### src/rtl/acl_frame_sequencer.sv
// acl_frame_sequencer
//
// Controls the read side of the ingress frame FIFO. It counts the words of each
// received frame and waits for the ACL verdict on that frame. On a permit it drains
// the frame to the egress AXI-Stream. On a deny or a verdict timeout it reads the
// frame out of the FIFO and discards it. Only one frame is in flight at a time.
// While a frame is pending, o_rx_hold stops upstream from presenting more words.
//
// Parameters
//   CNT_W        width of the FIFO word count and frame length (max frame 2**CNT_W-1)
//   TIMEOUT_CYC  cycles to wait in WAIT_ACL before a forced drop (>= 2)
//   STAT_W       width of the statistics counters (only with ACL_SEQ_STATS_EN)
//
// Ports
//   clk, rst          rising-edge clock, asynchronous active-high reset
//   i_rxd_tvalid/tready/tlast  ingress handshake as seen by the FIFO write side
//   i_wr_cnt          FIFO occupancy
//   i_acl_valid/permit one-cycle verdict strobe and verdict value
//   i_txd_tready      egress sink ready
//   o_rx_hold         upstream must stop presenting words while a frame is pending
//   o_rd_valid        FIFO read strobe, one word per high cycle
//   o_fifo_invalid    qualifies reads as discards (high while dropping)
//   o_txd_tvalid/tlast egress word valid / last, aligned with the FIFO read data
//   o_len_err         sticky, set when a frame exceeded 2**CNT_W-1 words
//   o_fwd_cnt/o_drop_cnt/o_tmo_cnt  frame statistics (only with ACL_SEQ_STATS_EN)
//
// Build option
//   ACL_SEQ_STATS_EN  define to add the three statistics counters and their ports.

module acl_frame_sequencer #(
    parameter int CNT_W       = 9,
    parameter int TIMEOUT_CYC = 1024
`ifdef ACL_SEQ_STATS_EN
    ,
    parameter int STAT_W      = 16
`endif
) (
    input  logic              clk,
    input  logic              rst,
    input  logic              i_rxd_tvalid,
    input  logic              i_rxd_tready,
    input  logic              i_rxd_tlast,
    input  logic [CNT_W-1:0]  i_wr_cnt,
    input  logic              i_acl_valid,
    input  logic              i_acl_permit,
    input  logic              i_txd_tready,
    output logic              o_rx_hold,
    output logic              o_rd_valid,
    output logic              o_fifo_invalid,
    output logic              o_txd_tvalid,
    output logic              o_txd_tlast,
`ifdef ACL_SEQ_STATS_EN
    output logic [STAT_W-1:0] o_fwd_cnt,
    output logic [STAT_W-1:0] o_drop_cnt,
    output logic [STAT_W-1:0] o_tmo_cnt,
`endif
    output logic              o_len_err
);

    localparam int               TMR_W    = $clog2(TIMEOUT_CYC);
    localparam logic [CNT_W-1:0] CNT_MAX  = '1;
    localparam logic [TMR_W-1:0] TMR_LAST = TMR_W'(TIMEOUT_CYC - 1);

    typedef enum logic [1:0] {
        IDLE,
        WAIT_ACL,
        FORWARD,
        DROP
    } state_t;

    state_t             state_q, state_d;
    logic [CNT_W-1:0]   wcnt_q, wcnt_d;
    logic [CNT_W-1:0]   len_q, len_d;
    logic [CNT_W-1:0]   rem_q, rem_d;
    logic [TMR_W-1:0]   timer_q, timer_d;
    logic               pending_q, pending_d;
    logic               frame_ovf_q, frame_ovf_d;
    logic               frame_err_q, frame_err_d;
    logic               len_err_q, len_err_d;
    logic               txd_tvalid_q, txd_tvalid_d;
    logic               txd_tlast_q, txd_tlast_d;
    logic               rd_valid;
    logic               fifo_invalid;
    logic               rx_accept;

    // Words offered while a frame is pending are not counted.
    assign rx_accept = i_rxd_tvalid & i_rxd_tready & ~pending_q;

    // Next-state logic: the ingress word counter, then the verdict/drain FSM.
    // frame_ovf tracks words that arrived after the counter saturated. frame_err
    // marks the pending frame as oversize, which forces a drop whatever the verdict.
    always_comb begin
        state_d      = state_q;
        wcnt_d       = wcnt_q;
        len_d        = len_q;
        rem_d        = rem_q;
        timer_d      = timer_q;
        pending_d    = pending_q;
        frame_ovf_d  = frame_ovf_q;
        frame_err_d  = frame_err_q;
        len_err_d    = len_err_q;
        txd_tvalid_d = 1'b0;
        txd_tlast_d  = 1'b0;
        rd_valid     = 1'b0;
        fifo_invalid = 1'b0;

        if (rx_accept) begin
            if (i_rxd_tlast) begin
                len_d       = (wcnt_q == CNT_MAX) ? CNT_MAX : wcnt_q + CNT_W'(1);
                frame_err_d = frame_ovf_q | (wcnt_q == CNT_MAX);
                if (frame_ovf_q | (wcnt_q == CNT_MAX)) begin
                    len_err_d = 1'b1;
                end
                wcnt_d      = '0;
                frame_ovf_d = 1'b0;
                pending_d   = 1'b1;
            end else if (wcnt_q == CNT_MAX) begin
                frame_ovf_d = 1'b1;
            end else begin
                wcnt_d = wcnt_q + CNT_W'(1);
            end
        end

        case (state_q)
            IDLE: begin
                if (pending_q) begin
                    state_d = WAIT_ACL;
                    timer_d = '0;
                end
            end
            WAIT_ACL: begin
                timer_d = timer_q + TMR_W'(1);
                // A verdict that arrives in the same cycle as the timeout takes priority.
                if (i_acl_valid) begin
                    state_d = (i_acl_permit & ~frame_err_q) ? FORWARD : DROP;
                    rem_d   = len_q;
                end else if (timer_q == TMR_LAST) begin
                    state_d = DROP;
                    rem_d   = len_q;
                end
            end
            FORWARD: begin
                if (rem_q == '0) begin
                    state_d   = IDLE;
                    pending_d = 1'b0;
                end else begin
                    rd_valid = i_txd_tready & (i_wr_cnt != '0);
                    if (rd_valid) begin
                        rem_d = rem_q - CNT_W'(1);
                    end
                end
                // The FIFO has one cycle of read latency, so egress valid trails the read.
                txd_tvalid_d = rd_valid;
                txd_tlast_d  = rd_valid & (rem_q == CNT_W'(1));
            end
            DROP: begin
                fifo_invalid = 1'b1;
                if (rem_q == '0) begin
                    state_d   = IDLE;
                    pending_d = 1'b0;
                end else begin
                    rd_valid = (i_wr_cnt != '0);
                    if (rd_valid) begin
                        rem_d = rem_q - CNT_W'(1);
                    end
                end
            end
            default: begin
                state_d = IDLE;
            end
        endcase
    end

    // State and datapath registers. A reset abandons any frame in flight.
    always_ff @(posedge clk or posedge rst) begin
        if (rst) begin
            state_q      <= IDLE;
            wcnt_q       <= '0;
            len_q        <= '0;
            rem_q        <= '0;
            timer_q      <= '0;
            pending_q    <= 1'b0;
            frame_ovf_q  <= 1'b0;
            frame_err_q  <= 1'b0;
            len_err_q    <= 1'b0;
            txd_tvalid_q <= 1'b0;
            txd_tlast_q  <= 1'b0;
        end else begin
            state_q      <= state_d;
            wcnt_q       <= wcnt_d;
            len_q        <= len_d;
            rem_q        <= rem_d;
            timer_q      <= timer_d;
            pending_q    <= pending_d;
            frame_ovf_q  <= frame_ovf_d;
            frame_err_q  <= frame_err_d;
            len_err_q    <= len_err_d;
            txd_tvalid_q <= txd_tvalid_d;
            txd_tlast_q  <= txd_tlast_d;
        end
    end

    assign o_rx_hold      = pending_q;
    assign o_rd_valid     = rd_valid;
    assign o_fifo_invalid = fifo_invalid;
    assign o_txd_tvalid   = txd_tvalid_q;
    assign o_txd_tlast    = txd_tlast_q;
    assign o_len_err      = len_err_q;

`ifdef ACL_SEQ_STATS_EN
    logic [STAT_W-1:0] fwd_cnt_q, fwd_cnt_d;
    logic [STAT_W-1:0] drop_cnt_q, drop_cnt_d;
    logic [STAT_W-1:0] tmo_cnt_q, tmo_cnt_d;

    // Frame statistics. Each counter counts entries into FORWARD or DROP. A drop
    // with no verdict strobe in that cycle was caused by the timeout.
    always_comb begin
        fwd_cnt_d  = fwd_cnt_q;
        drop_cnt_d = drop_cnt_q;
        tmo_cnt_d  = tmo_cnt_q;
        if (state_q == WAIT_ACL && state_d == FORWARD) begin
            fwd_cnt_d = fwd_cnt_q + STAT_W'(1);
        end
        if (state_q == WAIT_ACL && state_d == DROP) begin
            drop_cnt_d = drop_cnt_q + STAT_W'(1);
            if (!i_acl_valid) begin
                tmo_cnt_d = tmo_cnt_q + STAT_W'(1);
            end
        end
    end

    // Statistics registers, cleared only by reset and wrapping naturally.
    always_ff @(posedge clk or posedge rst) begin
        if (rst) begin
            fwd_cnt_q  <= '0;
            drop_cnt_q <= '0;
            tmo_cnt_q  <= '0;
        end else begin
            fwd_cnt_q  <= fwd_cnt_d;
            drop_cnt_q <= drop_cnt_d;
            tmo_cnt_q  <= tmo_cnt_d;
        end
    end

    assign o_fwd_cnt  = fwd_cnt_q;
    assign o_drop_cnt = drop_cnt_q;
    assign o_tmo_cnt  = tmo_cnt_q;
`endif

endmodule

### config.mk
export PLATFORM = asap7
export DESIGN_NAME = acl_frame_sequencer
export DESIGN_NICKNAME = d
export VERILOG_FILES = /design/src/rtl/acl_frame_sequencer.sv
export SDC_FILE = /design/constraint.sdc
export NUM_CORES = 1
export LEC_CHECK = 0
export BUFFER_PORTS_ARGS = -buffer_cell BUFx2_ASAP7_75t_R
export CELL_PAD_IN_SITES_DETAIL_PLACEMENT = 1
export CELL_PAD_IN_SITES_GLOBAL_PLACEMENT = 1
export CORE_UTILIZATION = 53
export CORNER = BC
export DETAILED_ROUTE_END_ITERATION = 7
export GPL_TIMING_DRIVEN = 0
export PLACE_DENSITY = 0.84
export SETUP_SLACK_MARGIN = 20.0
export SYNTH_ARGS = -nofsm -noshare
export SYNTH_HDL_FRONTEND = slang
export SYNTH_SLANG_ARGS = --single-unit
### constraint.sdc
# times in ps, capacitances in fF
create_clock -name clk -period 537 [get_ports clk]
set_input_delay 107.4 -clock clk [delete_from_list [all_inputs] [get_ports clk]]
set_output_delay 107.4 -clock clk [all_outputs]
set_load 2 [all_outputs]
==> results of run 1 <==
critical path, cell delays in order (launching register included):
cell	delay, ps
DFFASRHQNx1	62
AND4x1	35
AND3x1	28
AOI21x1	19
OA211x2	34
BUFx2	16
stage by stage:
step / area (um^2) / util [%] / worst slack, ps
final: 45.01 / 63.43 / 192.8
after global routing: 45.01 / 63.43 / 185.0
after CTS: 44.48 / 62.69 / 192.7
after detailed placement: 43.87 / 61.82 / 203.2
after global placement: 43.87 / 61.82 / 204.4
after floorplan: 40.46 / - / 231.9
routing by layer:
layer  share of wire [%]  vias to the layer above  GRT usage [%]
M4                   4.5                        9          2.131
M2                    40                     1494          18.63
M3                    55                       86          18.99
M5                   1.1                        0          1.377
M6                     0                        0              0
M7                     0                        -              0
M1                     -                     1029              -
logic make-up (layout without fill, tap and decap cells):
logic type      after synthesis  in the layout  share of synthesized area (%)
simple gates                 93             93                          22.74
compound gates               73             73                          21.98
flops                        45             45                          44.27
buf+inv                      38             70                          5.486
xor+xnor                     13             13                          5.411
other cells                   1             45                         0.1135
sequential cells by signal, summed over array words and instances, names as in the netlist, 2 cells and up:
name	count
len_q	9
rem_q	9
state_q	2
timer_q	10
wcnt_q	9
final timing paths:
path / start / to
max: rem_q[3] / o_rd_valid
min: len_q[6] / len_q[6]
max reg2reg: wcnt_q[1] / wcnt_q[2]
min reg2reg: len_q[6] / len_q[6]
max in group asynchronous: rst / rem_q[6]
min in group asynchronous: rst / timer_q[3]
synthesized netlist by cell type, drive strengths merged (2+ instances only):
master,n,area (um^2)
AND4,6,0.6124
NOR2,14,1.283
OAI21,13,1.516
OA211,6,0.6998
XOR2,3,0.4811
OR5,3,0.3645
AOI22,13,1.895
XNOR2,10,1.604
NAND2,14,1.283
AND2,8,0.6998
DFFASRHQN,45,17.06
INV,26,1.137
AND3,17,1.502
AO32,2,0.2479
OR4,7,0.7144
AND5,2,0.2333
AO21,17,1.502
OA21,10,1.021
OR3,15,1.312
BUF,12,0.9769
OR2,5,0.4374
AOI21,9,1.050
cell usage in the layout (no fill, tap or decap), types with 3 or more instances in the layout:
cell	n
AND2x2	8
OR3x1	15
TIEHIx1	45
OA211x2	6
DFFASRHQNx1	45
AOI21x1	9
INVx1	26
XOR2x2	3
XNOR2x2	10
AO21x1	16
AOI22x1	13
OA21x2	10
NAND2x1	13
OR4x1	7
OAI21x1	13
AND4x1	6
AND3x1	16
BUFx2	36
NOR2x1	13
OR2x2	5
power breakdown:
part,switching (uW),internal (uW)
Combinational,92.5,82.2
Sequential,22.1,129
Clock,44.5,16.7
Total,159,228
final cells by class:
type / count / area (um^2) / area share, %
plain buffers: 12 / 0.9769 / 2.170
clock buffers: 5 / 0.3645 / 0.8098
clock inverters: 3 / 0.2479 / 0.5507
inverters: 26 / 1.137 / 2.527
multi-input cells: 179 / 19.32 / 42.92
flip-flops and latches: 45 / 17.06 / 37.90
well taps: 62 / 1.808 / 4.017
tie cells: 45 / 1.968 / 4.373
repair buffers: 24 / 2.129 / 4.730
==> impl_metrics.env, run 1 <==
export IMPL_status="complete, no violations"
export IMPL_max_freq_ghz=2.905
export IMPL_fin_skew_ps=5.102
export IMPL_clock_sinks=45
export IMPL_initial_core_util_pct=54.30
export IMPL_rows=31
export IMPL_end_kind="output pin"
export IMPL_m2_length_um=288
export IMPL_gp_congestion=0.5659
export IMPL_arrival_ps=237
export IMPL_rrSetupSlack_ps=292
export IMPL_power_uw=387.2
export IMPL_period_needed_ps=344.2
export IMPL_m4_length_um=33
export IMPL_diodes=0
export IMPL_power_leakage_uw=0.02465
export IMPL_hpwl_um=560.7
export IMPL_hold_path_class="flip-flop to flip-flop"
export IMPL_port_buffers=22
export IMPL_holdBufCountCts=0
export IMPL_rsz0062_at_grt="no"
export IMPL_wl_m3_um=400
export IMPL_grt_pass1_wl_mm=1.222
export IMPL_coreArea_um2=70.96
export IMPL_die_w_um=10.53
export IMPL_period_share_pct=64.10
export IMPL_cts_tree="done"
export IMPL_yosysSeqAreaShare_pct=44.27
export IMPL_setup_viol=0
export IMPL_routed_via_density=6.529
export IMPL_syn_avg_cell_area_um2=0.1465
export IMPL_htree_num_levels=2
export IMPL_peakVddDrop_uv=2142
export IMPL_post_cts_resized=0
export IMPL_vias=2618
export IMPL_tightest_slew_ps=65.59
export IMPL_crit_required_ps=430
export IMPL_clk_pin_slew_ps=33
export IMPL_cts_root_buf="BUFx2"
export IMPL_drt_iter0_markers=49
export IMPL_grt_max_degree=46
export IMPL_maxSlewHeadroom_pct=79.50
export IMPL_fin_cells=401
export IMPL_netlist_area_um2=38.54
export IMPL_ys_ff_latch=45
export IMPL_gr_total_overflow=0
export IMPL_dp_cells=391
export IMPL_final_layout_size_suffix_gt1_share_pct=27.43
export IMPL_clk_path_buf_depth=2
export IMPL_drc=0
export IMPL_die_h_um=10.53
export IMPL_wl_per_cell_um=1.818
export IMPL_drv_cap=0
export IMPL_powerDensity_mw_per_mm2=8603
export IMPL_reg2regPathDepth=6
export IMPL_hold_viol_final=0
export IMPL_gr_usage_all_layers_pct=8.526
export IMPL_min_path_cells=1
export IMPL_crit_path_start_kind="flip-flop"
export IMPL_yosysUniqueCellTypes=36
export IMPL_area_growth_pct=16.80
export IMPL_drv_slew=0
export IMPL_finalSetupTns_ps=0
export IMPL_wl_um=729
export IMPL_grt_pass1_vias=2550
export IMPL_ys_warn_count=1
export IMPL_postCtsSetupBuffers=0
export IMPL_crit_type="flip-flop to output pin"
export IMPL_die_area_um2=110.8
export IMPL_layout_nets=355
export IMPL_ios=23
export IMPL_cts_made_buffers=5
export IMPL_clk_latency_ps=42
export IMPL_synth_ff_type="DFFASRHQNx1"
export IMPL_final_antenna_net_count=0
export IMPL_async_reset_ff_share_pct=100.0
export IMPL_syn_inst=263
export IMPL_dr_pass1_iters=4
export IMPL_critPathMaxFanout=6
export IMPL_hold_worst_slack_ps=37.27
export IMPL_fill_cells=542
No activity file was read; power rests on OpenSTA's default activity.
==> inputs of run 2 (changes only) <==
- ABC_AREA: unset -> 1
- CORE_UTILIZATION: 53 -> 44
- PLACE_DENSITY: 0.84 -> 0.75
- clock period: 537 -> 300 ps (I/O delays scaled with it)
==> run 2 against run 1 <==
Non-clock buffer count rose by 6. Cell area rose by 8.5%. Clock power rose by 96%. Cell count rose by 13%. Total power rose to 2.7 times the previous value. Count of clock-buffer cells in the layout rose by 1. Critical path type unchanged. Critical endpoint unchanged. Largest cell class unchanged.
==> impl_metrics.env, run 2 <==
export IMPL_status="complete, no violations"
export IMPL_netlist_top_cells_area="DFFASRHQNx1, NAND2x1, OAI21x1"
export IMPL_largest_register_ffs=10
export IMPL_drt_iter0_markers=25
export IMPL_m4_usage_pct=1.685
export IMPL_die_area_um2=136.3
export IMPL_hold_worst_slack_ps=34.07
export IMPL_arrival_ps=211
export IMPL_clk_path_buf_depth=2
export IMPL_netlist_area_um2=41.17
export IMPL_crit_path_start_kind="flip-flop"
export IMPL_yosys_area_share_simple_pct=27.58
export IMPL_crit_top_cell="NAND2x1"
export IMPL_drv_slew=0
export IMPL_finalSetupTns_ps=0
export IMPL_die_w_um=11.67
export IMPL_gr_usage_all_layers_pct=6.947
export IMPL_area_growth_pct=18.63
export IMPL_initial_core_util_pct=45.33
export IMPL_maxSlewHeadroom_pct=70.11
export IMPL_synth_top_area_cell="DFFASRHQNx1"
export IMPL_coreArea_um2=90.83
export IMPL_comb_power_share_pct=55.6
export IMPL_gp_congestion=0.5241
export IMPL_ys_ff_latch=45
export IMPL_gr_total_overflow=0
export IMPL_top_register="timer_q"
export IMPL_cp_slowest_stage_delay_ps=50
export IMPL_synth_xor_area_share_pct=4.285
export IMPL_clk_latency_ps=41
export IMPL_yosysSeqAreaShare_pct=41.43
export IMPL_port_buffers=22
export IMPL_cpMaxStageDelayCell="DFFASRHQNx1"
export IMPL_synth_ff_type="DFFASRHQNx1"
export IMPL_ys_warn_count=1
export IMPL_wl_per_cell_um=1.607
export IMPL_powerDensity_mw_per_mm2=21800
export IMPL_diodes=0
export IMPL_yosysMostFrequentCell="NAND2x1"
export IMPL_hold_viol_final=0
export IMPL_period_needed_ps=271.1
export IMPL_htree_num_levels=2
export IMPL_max_freq_ghz=3.689
export IMPL_wl_um=731
export IMPL_rsz0062_at_grt="no"
export IMPL_final_cell_mix="NAND2x1, INVx1, DFFASRHQNx1, TIEHIx1, BUFx2"
export IMPL_fin_skew_ps=4.235
export IMPL_period_share_pct=90.36
export IMPL_async_reset_ff_share_pct=100.0
export IMPL_synth_adder_area_share_pct=0
export IMPL_cts_root_buf="BUFx2"
export IMPL_end_kind="output pin"
export IMPL_fin_area_um2=48.84
export IMPL_grt_use_m2_pct=15.53
export IMPL_cts_tree="done"
export IMPL_rows=35
export IMPL_critPathMaxFanout=4
export IMPL_syn_inst=299
export IMPL_hold_path_class="input port to asynchronous set/reset pin"
export IMPL_layout_commonest_cell="NAND2x1"
export IMPL_peakVddDrop_uv=4565
export IMPL_power_uw=1065
export IMPL_grt_pass1_wl_mm=1.231
export IMPL_routed_via_density=5.881
export IMPL_layout_nets=402
export IMPL_path_cells="NAND2x1, NOR2x1, NAND2x1, NOR2x1, NAND2x1, OA211x2, BUFx2"
export IMPL_tightest_slew_ps=95.65
export IMPL_grt_pass1_vias=2668
export IMPL_crit_required_ps=240
export IMPL_pwr_share_seq_pct=33.2
export IMPL_critical_path_top_delay_family="simple AND/OR/NAND/NOR gates"
export IMPL_power_leakage_uw=0.02398
export IMPL_placed_cell_area_um2=46.74
export IMPL_synth_comb_area_leader="simple AND/OR/NAND/NOR gates"
export IMPL_syn_avg_cell_area_um2=0.1377
export IMPL_grt_max_degree=46
export IMPL_internal_power_uw=609.1
export IMPL_crit_type="flip-flop to output pin"
export IMPL_cts_made_buffers=5
export IMPL_drc=0
export IMPL_vias=2676
export IMPL_use_m3_pct=14.91
export IMPL_clk_pin_slew_ps=30
export IMPL_final_layout_size_suffix_gt1_share_pct=24.42
export IMPL_dr_pass1_iters=4
export IMPL_setup_viol=0
export IMPL_drv_cap=0
export IMPL_die_h_um=11.67
export IMPL_swShare_pct=42.78
export IMPL_grt_busiest_layer="M2"
export IMPL_critPathBufInv=1
export IMPL_synth_compound_area_share_pct=19.41
export IMPL_yosys_area_top_type_share_pct=41.43
export IMPL_final_core_util_pct=53.77
export IMPL_p_switching_uw=455.4
export IMPL_hpwl_um=554.5
export IMPL_clock_sinks=45
export IMPL_fill_cells=686
export IMPL_clock_power_share_pct=11.2
export IMPL_final_antenna_net_count=0
export IMPL_yosysUniqueCellTypes=33
export IMPL_ios=23
export IMPL_synthTopCellsByCount="NAND2x1, INVx1, DFFASRHQNx1"
==> run 2: cell type report <==
class / count / area [um^2] / share of cell area, %
Multi-Input combinational cell: 196 / 21.11 / 43.22
Sequential cell: 45 / 17.06 / 34.93
Timing Repair Buffer: 35 / 3.033 / 6.209
Inverter: 50 / 2.202 / 4.507
Tap cell: 70 / 2.041 / 4.179
Tie cell: 45 / 1.968 / 4.030
Buffer: 7 / 0.7582 / 1.552
Clock buffer: 6 / 0.5978 / 1.224
Clock inverter: 1 / 0.07290 / 0.1493
==> run 2: kinds of logic (layout without fill, tap and decap cells) <==
| logic type | Yosys count | count (layout) |
|---|---|---|
| simple gates | 113 | 113 |
| compound gates | 72 | 72 |
| flops | 45 | 45 |
| other cells | 1 | 45 |
| xor+xnor | 11 | 11 |
| buf+inv | 57 | 99 |
==> run 2: layer usage <==
metal	vias to the layer above	wire, um
M4	14	43
M1	1069	-
M3	77	380
M2	1516	294
M7	-	0
M6	0	0
M5	0	12
==> run 2: worst paths after layout <==
kind / slack, ps / depth (start not counted) / start / end
max in group asynchronous: 204 / 3 / rst / rem_q[5]
max: 29 / 7 / rem_q[1] / o_rd_valid
max reg2reg: 76 / 7 / wcnt_q[0] / wcnt_q[6]
min reg2reg: 37 / 1 / o_len_err / o_len_err
min in group clk: 37 / 3 / i_rxd_tlast / len_q[8]
min: 34 / 2 / rst / wcnt_q[8]
==> run 2: what timing repair did <==
action | 4_1_cts | 5_1_grt
pin swaps | 2 | 3
hold buffers | 0 | 0
gates resized for setup | 0 | 0
setup buffers | 8 | 3
setup endpoints to repair | 1 | 1
==> run 2: power groups by stage <==
stage / Clock (uW) / Sequential, uW / Combinational (uW)
2_1_floorplan: 0 / 359 / 485
3_3_place_gp: 0 / 369 / 537
3_5_place_dp: 0 / 370 / 544
4_1_cts: 122 / 354 / 582
5_1_grt: 128 / 358 / 620
6_report: 120 / 353 / 592
==> run 2: stage by stage <==
step,instances,setup WS (ps)
finish,455,28.91
global route,455,19.54
CTS,450,24.66
detailed placement,435,53.19
global placement,435,54.00
floorplan,343,76.64
==> inputs of run 3 (changes only) <==
- ABC_AREA: 1 -> unset
- CORE_UTILIZATION: 44 -> 49
- PLACE_DENSITY: 0.75 -> 0.78
- clock period: 300 -> 260 ps (I/O delays scaled with it)
==> run 3 against run 2 <==
Worst setup slack got worse by 22 ps. Worst hold slack got worse by 16 ps. Routed wire length up 7.3%. Sequential power shrank 14%. Total power decreased by 21%. Largest power group unchanged. Global-route usage rose by 1.1 points. Combinational power fell by 32%. Cell area down 3.4%. Critical path depth is 2 lower. Cell count decreased by 7.3%. Die area decreased by 13%.
==> impl_metrics.env, run 3 (synthesized netlist as in run 1, its figures left out) <==
export IMPL_drv_cap=0
export IMPL_dr_pass1_iters=4
export IMPL_area_growth_pct=22.47
export IMPL_grt_max_degree=46
export IMPL_ios=23
export IMPL_critPathMaxFanout=3
export IMPL_gr_usage_all_layers_pct=8.090
export IMPL_cts_tree="done"
export IMPL_routed_via_density=6.682
export IMPL_vias=2820
export IMPL_power_uw=843.0
export IMPL_drt_iter0_markers=51
export IMPL_die_w_um=10.87
export IMPL_routed_top_layer="M5"
export IMPL_wl_per_cell_um=1.858
export IMPL_gp_congestion=0.5469
export IMPL_crit_path_start_kind="flip-flop"
export IMPL_clock_sinks=45
export IMPL_critical_path_top_delay_family="simple AND/OR/NAND/NOR gates"
export IMPL_crit_required_ps=208
export IMPL_largest_register_ffs=10
export IMPL_period_needed_ps=253.1
export IMPL_rsz0062_at_grt="yes"
export IMPL_place_ws_ps=22.61
export IMPL_max_freq_ghz=3.952
export IMPL_m2_length_um=321
export IMPL_power_leakage_uw=0.02707
export IMPL_finalWorstSetupSlack_ps=6.932
export IMPL_die_area_um2=118.1
export IMPL_arrival_ps=201
export IMPL_critPathBufInv=1
export IMPL_grt_pass1_wl_mm=1.275
export IMPL_cp_slowest_stage_delay_ps=52
export IMPL_wl_um=784
export IMPL_final_layout_size_suffix_gt1_share_pct=32.12
export IMPL_grt_pass1_vias=2614
export IMPL_finalSetupTns_ps=0
export IMPL_cts_made_buffers=5
export IMPL_hold_worst_slack_ps=17.60
export IMPL_port_buffers=22
export IMPL_final_cell_mix="DFFASRHQNx1, TIEHIx1, BUFx2"
export IMPL_cpMaxStageDelayCell="DFFASRHQNx1"
export IMPL_clk_path_buf_depth=2
export IMPL_tightest_slew_ps=82.10
export IMPL_fill_cells=580
export IMPL_layout_nets=374
export IMPL_coreArea_um2=76.05
export IMPL_placed_cell_area_um2=43.93
export IMPL_path_cells="AND4x2, AND3x4, AOI21x1, OA211x2, BUFx3"
export IMPL_setup_viol=0
export IMPL_cts_root_buf="BUFx2"
export IMPL_rows=32
export IMPL_die_h_um=10.87
export IMPL_fin_area_um2=47.20
export IMPL_clk_pin_slew_ps=35
export IMPL_initial_core_util_pct=50.67
export IMPL_hpwl_um=541.8
export IMPL_diodes=0
export IMPL_clk_latency_ps=43
export IMPL_multi_input_area_um2=19.67
export IMPL_top_register="timer_q"
export IMPL_drc=0
export IMPL_powerDensity_mw_per_mm2=17860
export IMPL_end_kind="output pin"
export IMPL_period_share_pct=97.33
export IMPL_hold_viol_final=0
export IMPL_maxSlewHeadroom_pct=74.34
export IMPL_htree_num_levels=2
export IMPL_peakVddDrop_uv=4311
export IMPL_status="complete, no violations"
export IMPL_drv_slew=0
export IMPL_regArea_um2=17.06
export IMPL_crit_type="flip-flop to output pin"
export IMPL_hold_path_class="input port to flip-flop"
export IMPL_final_antenna_net_count=0
export IMPL_wl_m3_um=409
export IMPL_gr_total_overflow=0
export IMPL_m4_length_um=42
export IMPL_fin_skew_ps=4.558
==> run 3: changes by cell type in the layout (fill, tap and decap cells not counted), sizes merged, moves of 5 or more <==
cell / delta
NAND2: -46
INV: -23
OR3: +15
AOI22: +12
OAI21: -12
BUF: +11
NOR2: -11
XNOR2: +9
OR4: +7
XOR2: -7
AND3: +6
AND4: +6
OA22: -6
OA211: +5
==> run 3: through the flow <==
stage	util (%)	std cells
after detailed placement	57.76	393
after floorplan	-	307
final	62.06	422
after CTS	60.03	409
after global routing	62.06	422
after global placement	57.76	393
==> run 3: path summary, 6_finish.rpt <==
kind | start | end | slack, ps | cells past startpoint
setup reg to reg | wcnt_q[0] | wcnt_q[5] | 27 | 7
hold / removal | i_txd_tready | o_txd_tvalid | 18 | 2
max in group asynchronous | rst | rem_q[3] | 162 | 4
setup / recovery | rem_q[3] | o_rd_valid | 7 | 5
hold reg to reg | len_q[6] | len_q[6] | 38 | 1
min in group asynchronous | rst | timer_q[3] | 19 | 2
==> run 3: repair_timing <==
| action | CTS | global route |
|---|---|---|
| setup buffers | 8 | 10 |
| gates cloned | 0 | 1 |
| pin swaps | 2 | 3 |
| hold buffers | 0 | 0 |
| gates resized for setup | 5 | 2 |
| setup endpoints to repair | 3 | 13 |
==> run 3: power breakdown <==
| group | switching [uW] | total [uW] | internal [uW] |
|---|---|---|---|
| clock network | 99.7 | 136 | 36.8 |
| logic | 211 | 401 | 190 |
| registers | 38.4 | 305 | 267 |
==> run 3: cell type report <==
class / count / share of cell area, %
multi-input cells: 180 / 41.67
flip-flops and latches: 45 / 36.14
repair buffers: 42 / 7.754
tie cells: 45 / 4.171
well taps: 64 / 3.954
inverters: 26 / 2.410
plain buffers: 12 / 2.070
clock inverters: 3 / 1.050
clock buffers: 5 / 0.7723
==> run 3: metal layers <==
metal / vias up / global-route usage, %
M1: 1068 / -
M2: 1622 / 18.95
M3: 117 / 16.95
M4: 13 / 1.739
M5: 0 / 1.597
M6: 0 / 0
M7: - / 0
